### src/rtl/matmul_sequencer_if.sv
// Bus bundle between the matmul sequencer and its environment.
// The environment is the host, the operand memories and the MAC datapath.
// The master side is the sequencer; the slave side is the environment.
interface matmul_sequencer_if #(
   parameter int DW = 4,
   parameter int RW = 10,
   parameter int AW = 2
);
   logic              start;
   logic              busy;
   logic              done;
   logic [AW-1:0]     w_addr;
   logic [AW-1:0]     x_addr;
   logic              rd_en;
   logic [3*DW-1:0]   w_rdata;
   logic [3*DW-1:0]   x_rdata;
   logic [DW-1:0]     data_w1;
   logic [DW-1:0]     data_w2;
   logic [DW-1:0]     data_w3;
   logic [DW-1:0]     data_x1;
   logic [DW-1:0]     data_x2;
   logic [DW-1:0]     data_x3;
   logic [8:0]        load;
   logic [8:0]        clear;
   logic              unload_res;
   logic [RW-1:0]     mm_data_out;
   logic [RW-1:0]     res_data;
   logic [3:0]        res_idx;
   logic              res_valid;

   modport master (
      input  start, w_rdata, x_rdata, mm_data_out,
      output busy, done, w_addr, x_addr, rd_en,
             data_w1, data_w2, data_w3, data_x1, data_x2, data_x3,
             load, clear, unload_res, res_data, res_idx, res_valid
   );

   modport slave (
      output start, w_rdata, x_rdata, mm_data_out,
      input  busy, done, w_addr, x_addr, rd_en,
             data_w1, data_w2, data_w3, data_x1, data_x2, data_x3,
             load, clear, unload_res, res_data, res_idx, res_valid
   );
endinterface

### src/rtl/matmul_sequencer.sv
// Control sequencer for the 3x3 MAC-array matrix multiplier.
// Each operation runs the steps CLEAR, then FETCH of three operand
// steps, then DRAIN, then UNLOAD of nine results, then DONE.
module matmul_sequencer #(
   parameter int DW = 4,
   parameter int RW = 10,
   parameter int AW = 2
) (
   input  logic               clk,
   input  logic               rst,
   matmul_sequencer_if.master bus
);
   typedef enum logic [2:0] {
      S_IDLE, S_CLEAR, S_FETCH, S_DRAIN, S_UNLOAD, S_DONE
   } state_t;

   state_t         state_q, state_d;
   logic [1:0]     k_q, k_d;
   logic [3:0]     idx_q, idx_d;
   logic           rd_en;
   logic           v1_q, v2_q;
   logic [DW-1:0]  w1_q, w2_q, w3_q, x1_q, x2_q, x3_q;
   logic [RW-1:0]  res_data_q;
   logic [3:0]     res_idx_q;
   logic           res_valid_q;

   // State and step/index counters
   always_ff @(posedge clk or posedge rst) begin
      if (rst) begin
         state_q <= S_IDLE;
         k_q     <= '0;
         idx_q   <= '0;
      end else begin
         state_q <= state_d;
         k_q     <= k_d;
         idx_q   <= idx_d;
      end
   end

   // Next state; k counts FETCH steps and then reuses for the two DRAIN cycles
   always_comb begin
      state_d = state_q;
      k_d     = k_q;
      idx_d   = idx_q;
      unique case (state_q)
         S_IDLE:   if (bus.start) state_d = S_CLEAR;
         S_CLEAR:  begin
            state_d = S_FETCH;
            k_d     = '0;
         end
         S_FETCH:  begin
            if (k_q == 2'd2) begin
               state_d = S_DRAIN;
               k_d     = '0;
            end else begin
               k_d = k_q + 2'd1;
            end
         end
         S_DRAIN:  begin
            if (k_q == 2'd1) begin
               state_d = S_UNLOAD;
               k_d     = '0;
               idx_d   = '0;
            end else begin
               k_d = k_q + 2'd1;
            end
         end
         S_UNLOAD: begin
            if (idx_q == 4'd8) begin
               state_d = S_DONE;
               idx_d   = '0;
            end else begin
               idx_d = idx_q + 4'd1;
            end
         end
         S_DONE:   state_d = S_IDLE;
         default:  begin
            state_d = S_IDLE;
            k_d     = '0;
            idx_d   = '0;
         end
      endcase
   end

   assign rd_en = (state_q == S_FETCH);

   // Two-stage read-valid pipeline: v1 marks rdata valid, v2 marks data regs valid
   always_ff @(posedge clk or posedge rst) begin
      if (rst) begin
         v1_q <= 1'b0;
         v2_q <= 1'b0;
         w1_q <= '0;
         w2_q <= '0;
         w3_q <= '0;
         x1_q <= '0;
         x2_q <= '0;
         x3_q <= '0;
      end else begin
         v1_q <= rd_en;
         v2_q <= v1_q;
         if (v1_q) begin
            w1_q <= bus.w_rdata[DW-1:0];
            w2_q <= bus.w_rdata[2*DW-1:DW];
            w3_q <= bus.w_rdata[3*DW-1:2*DW];
            x1_q <= bus.x_rdata[DW-1:0];
            x2_q <= bus.x_rdata[2*DW-1:DW];
            x3_q <= bus.x_rdata[3*DW-1:2*DW];
         end
      end
   end

   // Result capture; the datapath index is not trusted, so res_idx comes from idx
   always_ff @(posedge clk or posedge rst) begin
      if (rst) begin
         res_data_q  <= '0;
         res_idx_q   <= '0;
         res_valid_q <= 1'b0;
      end else begin
         res_valid_q <= (state_q == S_UNLOAD);
         if (state_q == S_UNLOAD) begin
            res_data_q <= bus.mm_data_out;
            res_idx_q  <= idx_q;
         end
      end
   end

   assign bus.busy       = (state_q != S_IDLE);
   assign bus.done       = (state_q == S_DONE);
   assign bus.rd_en      = rd_en;
   assign bus.w_addr     = rd_en ? AW'(k_q) : '0;
   assign bus.x_addr     = rd_en ? AW'(k_q) : '0;
   assign bus.data_w1    = w1_q;
   assign bus.data_w2    = w2_q;
   assign bus.data_w3    = w3_q;
   assign bus.data_x1    = x1_q;
   assign bus.data_x2    = x2_q;
   assign bus.data_x3    = x3_q;
   assign bus.load       = {9{v2_q}};
   assign bus.clear      = {9{state_q == S_CLEAR}};
   assign bus.unload_res = (state_q == S_UNLOAD);
   assign bus.res_data   = res_data_q;
   assign bus.res_idx    = res_idx_q;
   assign bus.res_valid  = res_valid_q;
endmodule

### src/flat_wrapper.sv
// flat-port wrapper written by rule: the top's interface ports become plain ports
module matmul_sequencer_flat 
#(
   parameter int DW = 4,
   parameter int RW = 10,
   parameter int AW = 2
)
  (clk, rst, bus_start, bus_w_rdata, bus_x_rdata, bus_mm_data_out, bus_busy, bus_done, bus_w_addr, bus_x_addr, bus_rd_en, bus_data_w1, bus_data_w2, bus_data_w3, bus_data_x1, bus_data_x2, bus_data_x3, bus_load, bus_clear, bus_unload_res, bus_res_data, bus_res_idx, bus_res_valid);
  matmul_sequencer_if #(.DW(DW), .RW(RW), .AW(AW)) bus_i ();
  input  logic clk;
  input  logic rst;
  input wire logic [$bits(bus_i.start)-1:0] bus_start;
  input wire logic [$bits(bus_i.w_rdata)-1:0] bus_w_rdata;
  input wire logic [$bits(bus_i.x_rdata)-1:0] bus_x_rdata;
  input wire logic [$bits(bus_i.mm_data_out)-1:0] bus_mm_data_out;
  output wire logic [$bits(bus_i.busy)-1:0] bus_busy;
  output wire logic [$bits(bus_i.done)-1:0] bus_done;
  output wire logic [$bits(bus_i.w_addr)-1:0] bus_w_addr;
  output wire logic [$bits(bus_i.x_addr)-1:0] bus_x_addr;
  output wire logic [$bits(bus_i.rd_en)-1:0] bus_rd_en;
  output wire logic [$bits(bus_i.data_w1)-1:0] bus_data_w1;
  output wire logic [$bits(bus_i.data_w2)-1:0] bus_data_w2;
  output wire logic [$bits(bus_i.data_w3)-1:0] bus_data_w3;
  output wire logic [$bits(bus_i.data_x1)-1:0] bus_data_x1;
  output wire logic [$bits(bus_i.data_x2)-1:0] bus_data_x2;
  output wire logic [$bits(bus_i.data_x3)-1:0] bus_data_x3;
  output wire logic [$bits(bus_i.load)-1:0] bus_load;
  output wire logic [$bits(bus_i.clear)-1:0] bus_clear;
  output wire logic [$bits(bus_i.unload_res)-1:0] bus_unload_res;
  output wire logic [$bits(bus_i.res_data)-1:0] bus_res_data;
  output wire logic [$bits(bus_i.res_idx)-1:0] bus_res_idx;
  output wire logic [$bits(bus_i.res_valid)-1:0] bus_res_valid;
  assign bus_i.start = bus_start;
  assign bus_i.w_rdata = bus_w_rdata;
  assign bus_i.x_rdata = bus_x_rdata;
  assign bus_i.mm_data_out = bus_mm_data_out;
  assign bus_busy = bus_i.busy;
  assign bus_done = bus_i.done;
  assign bus_w_addr = bus_i.w_addr;
  assign bus_x_addr = bus_i.x_addr;
  assign bus_rd_en = bus_i.rd_en;
  assign bus_data_w1 = bus_i.data_w1;
  assign bus_data_w2 = bus_i.data_w2;
  assign bus_data_w3 = bus_i.data_w3;
  assign bus_data_x1 = bus_i.data_x1;
  assign bus_data_x2 = bus_i.data_x2;
  assign bus_data_x3 = bus_i.data_x3;
  assign bus_load = bus_i.load;
  assign bus_clear = bus_i.clear;
  assign bus_unload_res = bus_i.unload_res;
  assign bus_res_data = bus_i.res_data;
  assign bus_res_idx = bus_i.res_idx;
  assign bus_res_valid = bus_i.res_valid;
  matmul_sequencer #(.DW(DW), .RW(RW), .AW(AW)) u_core (.clk(clk), .rst(rst), .bus(bus_i));
endmodule
### config.mk
export PLATFORM = ihp-sg13g2
export DESIGN_NAME = matmul_sequencer_flat
export DESIGN_NICKNAME = d
export VERILOG_FILES = /design/src/rtl/matmul_sequencer_if.sv /design/src/rtl/matmul_sequencer.sv /design/src/flat_wrapper.sv
export SDC_FILE = /design/constraint.sdc
export NUM_CORES = 1
export LEC_CHECK = 0
export BUFFER_PORTS_ARGS = -buffer_cell sg13g2_buf_4
export CORE_UTILIZATION = 45
export CTS_BUF_LIST = sg13g2_buf_4
export DETAILED_ROUTE_END_ITERATION = 8
export GPL_TIMING_DRIVEN = 1
export PLACE_DENSITY_LB_ADDON = 0.08
export SYNTH_ARGS = -nofsm -noshare
export SYNTH_HDL_FRONTEND = slang
export SYNTH_SLANG_ARGS = --single-unit
### constraint.sdc
create_clock -name clk -period 1.15 [get_ports clk]
set_input_delay 0.115 -clock clk [delete_from_list [all_inputs] [get_ports clk]]
set_output_delay 0.115 -clock clk [all_outputs]
set_load 0.005 [all_outputs]
==> results.sh, run 1 <==
export IMPL_synth_area_per_cell_sq_um=22.9
export IMPL_finClkSkew_ns=0.00271
export IMPL_syn2layout_area_growth_pct=40.2
export IMPL_yosysTopAreaCell="dfrbpq_1"
export IMPL_crit_type="reg2out"
export IMPL_synth_seq_cells=50
export IMPL_wl_per_cell_um=27.7
export IMPL_antenna_found_initial=0
export IMPL_path_clk_slew_ns=0.05
export IMPL_synth_top_cell_area_share_pct=62.2
export IMPL_power_w=0.00657
export IMPL_htreeDepth=3
export IMPL_hold_class="in2reg"
export IMPL_first_iter_violations=87
export IMPL_post_route_util_pct=65.3
export IMPL_root_buffer="buf_4"
export IMPL_netlist_top_cells_area="dfrbpq_1 62%, mux2_1 17%, buf_1 3.9%"
export IMPL_fp_dieH_um=129
export IMPL_reg2reg_slack_ns=0.12
export IMPL_multi_input_area_sq_mm=0.00120
export IMPL_fanout_violations=0
export IMPL_status="finished clean"
export IMPL_yosysWarnings=1
export IMPL_cp_start_kind="flip-flop"
export IMPL_track_usage_pct=6.59
export IMPL_period_needed_ns=1.06
export IMPL_grt_overflow=0
export IMPL_grt_pass1_vias=1739
export IMPL_cts_tree="done"
export IMPL_num_tap_cells=0
export IMPL_initial_core_util_pct=46.6
export IMPL_leakage_nw=229
export IMPL_setup_tns_ns=0
export IMPL_fp_row_count=24
export IMPL_postSynthCellCount=172
export IMPL_via_count=1582
export IMPL_drive_gt1_share_pct=45.6
export IMPL_critPathRequiredTime_ns=1.03
export IMPL_synth_fp_nets=209
export IMPL_yosysSeqAreaShare_pct=62.2
export IMPL_ir_drop_mv=7.36
export IMPL_crit_path_end_kind="output pin"
export IMPL_hold_buffers=0
export IMPL_numCtsBuffers=9
export IMPL_worst_pin_slew_ns=0.230
export IMPL_clkSinkCount=50
export IMPL_drv_slew=0
export IMPL_syn_area_sq_mm=0.00394
export IMPL_core_sq_mm=0.00845
export IMPL_dp_hpwl_um=6300
export IMPL_die_w_um=129
export IMPL_fin_nets=318
export IMPL_grt_max_degree=9
export IMPL_p_per_area_mw_per_mm2=1190
export IMPL_max_freq_mhz=946
export IMPL_worst_path_largest_cell_delay_ns=0.22
export IMPL_crit_arrival_ns=0.94
export IMPL_clock_latency_ns=0.23
export IMPL_critPathMaxFanout=8
export IMPL_drc=0
export IMPL_drtPass1Iterations=4
export IMPL_io_pins=102
export IMPL_nFillCells=415
export IMPL_ys_types=24
export IMPL_grt_pass1_wl_um=11700
export IMPL_relSlewSlack_pct=90.8
export IMPL_drtAntennaViolNets=0
export IMPL_holdWs_ns=0.0748
export IMPL_viasPerCell=5.55
export IMPL_dieArea_sq_mm=0.0165
export IMPL_drv_cap=0
export IMPL_wl_um=7890
export IMPL_gp_congestion=0.544
export IMPL_period_share_pct=91.9
export IMPL_port_buffers=101
export IMPL_setup_violations=0
export IMPL_diodes=0
export IMPL_seq_area_sq_mm=0.00245
export IMPL_clock_path_buffers=2
export IMPL_path_cells="nor2b_2 > and2_1 > buf_2 > buf_4"
export IMPL_hold_violations=0
export IMPL_cp_slowest_cell="dfrbpq_2"
## what timing repair did
action | CTS | global route
gates resized for setup | 6 | 7
setup endpoints to repair | 13 | 15
gates cloned | 0 | 0
setup buffers | 1 | 0
## routing by layer
layer,routed length (um),global-route usage (%)
Metal5,0,0
Metal4,204,0
Metal3,3660,10.9
Metal2,4020,16.0
## sequential cells by signal, indices dropped and copies added (netlist names)
| signal | flops |
|---|---|
| u_core.bus.data_w3 | 4 |
| u_core.bus.data_w2 | 4 |
| u_core.bus.res_data | 10 |
| u_core.bus.data_x2 | 4 |
| u_core.bus.data_w1 | 4 |
| u_core.bus.data_x1 | 4 |
| u_core.k_q | 2 |
| u_core.v2_q | 1 |
| u_core.idx_q | 4 |
| u_core.bus.res_valid | 1 |
| u_core.bus.data_x3 | 4 |
| u_core.v1_q | 1 |
| u_core.bus.res_idx | 4 |
| u_core.state_q | 3 |
## path summary, 6_finish.rpt
| check | depth (start not counted) | start | to |
|---|---|---|---|
| setup / recovery | 4 | u_core.state_q[0]$_DFFE_PP0P_ | bus_clear[4] |
| hold / removal | 2 | bus_x_rdata[10] | u_core.bus.data_x3[2]$_DFFE_PP0P_ |
| setup reg to reg | 6 | u_core.state_q[1]$_DFFE_PP0P_ | u_core.idx_q[1]$_DFFE_PP0P_ |
| hold reg to reg | 2 | u_core.bus.res_idx[3]$_DFFE_PP0P_ | u_core.bus.res_idx[3]$_DFFE_PP0P_ |
| max in group asynchronous | 4 | rst | u_core.bus.data_w1[2]$_DFFE_PP0P_ |
| min in group asynchronous | 2 | rst | u_core.bus.data_x2[0]$_DFFE_PP0P_ |
## report_power, final
part / internal, W / switching [W] / total, W
Combinational: 0.00150 / 0.000726 / 0.00222
Clock: 0.000304 / 0.000385 / 0.000689
Sequential: 0.00333 / 0.000323 / 0.00366
## kinds of logic (layout without fill, tap and decap cells)
kind of cell	after synthesis	in the layout	share of synthesized area, %
DFF	50	50	62.2
xor gates and xnor gates	1	1	0.369
and+or+nand+nor	34	34	7.65
AOI/OAI and AO/OA	20	20	5.02
muxes	37	37	17.1
buffers and inverters	30	143	7.65
## final cells by class
class / instances / share of cell area, %
Timing Repair Buffer: 123 / 29.9
Clock inverter: 6 / 0.592
Sequential cell: 50 / 44.5
Clock buffer: 9 / 2.37
Multi-Input combinational cell: 92 / 21.8
Inverter: 5 / 0.789
## cells in the final DEF (no fill, tap or decap), types with 3 or more instances in the layout
cell type    n
dfrbpq_1    47
and2_1       5
mux2_1      37
buf_1       14
o21ai_1     10
nand2_1      7
buf_4      112
nand3_1      3
buf_2        6
nor2b_1      3
inv_1        8
a21oi_1      5
nor3_1       3
a21o_1       4
dfrbpq_2     3
## cells in the mapped netlist
| library cell | n |
|---|---|
| nor2b_1 | 4 |
| inv_8 | 1 |
| nand2_1 | 8 |
| nand2b_1 | 1 |
| buf_1 | 21 |
| xor2_1 | 1 |
| nor2_2 | 1 |
| nand2_2 | 1 |
| nor2_1 | 3 |
| nand4_1 | 1 |
| a21oi_1 | 5 |
| inv_1 | 4 |
| mux2_1 | 37 |
| a22oi_1 | 1 |
| nand3_1 | 3 |
| buf_16 | 2 |
| dfrbpq_1 | 50 |
| o21ai_1 | 10 |
| nor4_1 | 2 |
| buf_2 | 2 |
| nor3_1 | 4 |
| and2_1 | 5 |
| a21o_1 | 4 |
| nand3b_1 | 1 |
## through the flow
step                      setup slack, ns  instances  cell area [sq um]
final                              0.0928        285               5520
after detailed placement            0.133        269               5300
after CTS                          0.0264        285               5490
after floorplan                     0.242        172               3940
after global placement              0.146        269               5300
after global routing             -0.00365        285               5520
## worst max-delay path: cells and delay by family (launching register included)
kind | cells | cell delay (ns)
AND/OR/NAND/NOR | 2 | 0.26
flip-flops | 1 | 0.22
buffers and inverters | 2 | 0.23
(Power assumes the default switching activity.)
==> inputs of run 2 (changes only) <==
- CORE_ASPECT_RATIO: not set -> 1.1
==> run 2 against run 1 <==
  * Non-clock buffer count fell by 1
  * Clock power is 1% lower
  * Routed wire length down 4.1%
  * Maximum frequency fell by 2.0%
  * Register-to-register slack better by 0.07 ns
  * Highest routed layer unchanged
  * Combinational power is 2% lower
  * Sequential share of layout area up 0.13 points
  * Largest cell class unchanged
  * Worst setup slack got worse by 0.021 ns
  * Flip-flop and latch count did not move
  * Sequential power about the same
==> results.sh, run 2 (same netlist as run 1, synthesis figures left out) <==
export IMPL_die_w_um=124
export IMPL_dieArea_sq_mm=0.0165
export IMPL_holdWs_ns=0.0740
export IMPL_cp_top_family="simple AND/OR/NAND/NOR gates"
export IMPL_critPathRequiredTime_ns=1.03
export IMPL_max_freq_mhz=927
export IMPL_critPathMaxFanout=7
export IMPL_drv_slew=0
export IMPL_crit_type="reg2out"
export IMPL_dp_hpwl_um=6240
export IMPL_leakage_nw=229
export IMPL_ir_drop_mv=10.1
export IMPL_crit_arrival_ns=0.96
export IMPL_cp_slowest_cell="dfrbpq_2"
export IMPL_place_area_sq_mm=0.00530
export IMPL_fanout_violations=0
export IMPL_numCtsBuffers=9
export IMPL_relSlewSlack_pct=91.2
export IMPL_grt_pass1_vias=1709
export IMPL_via_count=1490
export IMPL_period_share_pct=93.8
export IMPL_final_common_cell="buf_4"
export IMPL_hold_violations=0
export IMPL_status="finished clean"
export IMPL_hold_class="in2reg"
export IMPL_track_usage_pct=6.53
export IMPL_clkPwrFrac_pct=10.4
export IMPL_cp_start_kind="flip-flop"
export IMPL_path_clk_slew_ns=0.05
export IMPL_fin_ws_ns=0.0715
export IMPL_grt_max_degree=9
export IMPL_fp_row_count=25
export IMPL_gp_congestion=0.552
export IMPL_use_metal3_pct=10.6
export IMPL_fin_nets=317
export IMPL_first_iter_violations=54
export IMPL_design_area_sq_mm=0.00549
export IMPL_power_w=0.00651
export IMPL_path_cells="nor2b_1 > and2_1 > buf_4 > buf_4"
export IMPL_drtPass1Iterations=4
export IMPL_switchingPower_w=0.00140
export IMPL_path_buf_inv=2
export IMPL_drive_gt1_share_pct=44.0
export IMPL_p_per_area_mw_per_mm2=1180
export IMPL_crit_path_end_kind="output pin"
export IMPL_worst_path_largest_cell_delay_ns=0.24
export IMPL_io_pins=102
export IMPL_worst_pin_slew_ns=0.221
export IMPL_clock_path_buffers=2
export IMPL_p_seq_share_pct=56.0
export IMPL_initial_core_util_pct=46.9
export IMPL_combPwrFrac_pct=33.5
export IMPL_antenna_found_initial=0
export IMPL_num_tap_cells=0
export IMPL_busiest_layer="Metal2"
export IMPL_drc=0
export IMPL_fp_dieH_um=133
export IMPL_clock_latency_ns=0.23
export IMPL_wl_um=7570
export IMPL_dpl_worst_slack_ns=0.157
export IMPL_setup_tns_ns=0
export IMPL_cts_tree="done"
export IMPL_clkSinkCount=50
export IMPL_p_int_w=0.00511
export IMPL_diodes=0
export IMPL_wl_per_cell_um=26.6
export IMPL_port_buffers=101
export IMPL_finClkSkew_ns=0.00511
export IMPL_viasPerCell=5.25
export IMPL_cp_common_cell="buf_4"
export IMPL_htreeDepth=3
export IMPL_grt_overflow=0
export IMPL_final_cell_mix="112 x buf_4, 49 x dfrbpq_1, 37 x mux2_1"
export IMPL_grt_pass1_wl_um=11800
export IMPL_drv_cap=0
export IMPL_setup_violations=0
export IMPL_largest_reg_flops=10
export IMPL_core_sq_mm=0.00839
export IMPL_root_buffer="buf_4"
export IMPL_grt_metal4_usage_pct=0
export IMPL_period_needed_ns=1.08
export IMPL_grtUsagemetal2_pct=16.2
export IMPL_p_sw_share_pct=21.5
export IMPL_syn2layout_area_growth_pct=39.6
export IMPL_drtAntennaViolNets=0
run 2: cell types whose count changed in the layout (fill, tap and decap cells not counted), sizes merged:
| cell | delta |
|---|---|
| buf | -1 |
run 2: routing by layer:
metal,vias to the layer above,routed length [um]
Metal2,656,3990
Metal3,4,3560
Metal4,0,8
Metal5,-,0
Metal1,830,-
run 2: stage by stage:
step | utilization, % | std cells
finish | 65.4 | 284
global route | 65.4 | 284
CTS | 65.1 | 283
detailed placement | 63.2 | 268
global placement | 63.2 | 268
floorplan | - | 172
run 2: final cells by class:
| type | instances | area [sq um] |
|---|---|---|
| clock buffers | 9 | 131 |
| flip-flops and latches | 50 | 2450 |
| repair buffers | 122 | 1640 |
| clock inverters | 6 | 32.7 |
| fillers | 411 | 2900 |
| inverters | 5 | 41.7 |
| multi-input cells | 92 | 1190 |
run 2: power by group through the flow:
stage               Combinational (W)  Sequential [W]  Clock (W)
global placement              0.00219         0.00366          0
finish                        0.00218         0.00364   0.000680
detailed placement            0.00220         0.00368          0
global route                  0.00236         0.00372   0.000767
floorplan                    0.000997         0.00360          0
CTS                           0.00222         0.00365   0.000711
run 2: worst reg2reg max path, stage by stage (launching register included):
cell      delay [ns]
dfrbpq_1        0.23
nor2_2          0.10
nand2_2         0.12
buf_1           0.16
o21ai_1         0.12
mux2_1          0.11
run 2: worst paths after layout:
kind	from	to	slack (ns)	cells after the start
min	bus_mm_data_out[1]	u_core.bus.res_data[1]$_DFFE_PP0P_	0.07	2
max in group asynchronous	rst	u_core.bus.res_data[7]$_DFFE_PP0P_	0.59	4
max	u_core.state_q[0]$_DFFE_PP0P_	bus_clear[6]	0.07	4
max reg2reg	u_core.state_q[1]$_DFFE_PP0P_	u_core.idx_q[1]$_DFFE_PP0P_	0.19	5
min reg2reg	u_core.bus.res_idx[3]$_DFFE_PP0P_	u_core.bus.res_idx[3]$_DFFE_PP0P_	0.30	2
min in group asynchronous	rst	u_core.bus.data_x2[0]$_DFFE_PP0P_	0.13	2
run 2: repair_timing:
item                                    CTS  global route
setup buffers                             0             1
resized for setup                         1             5
endpoints found under the setup margin    7            12
hold buffers                              0             0
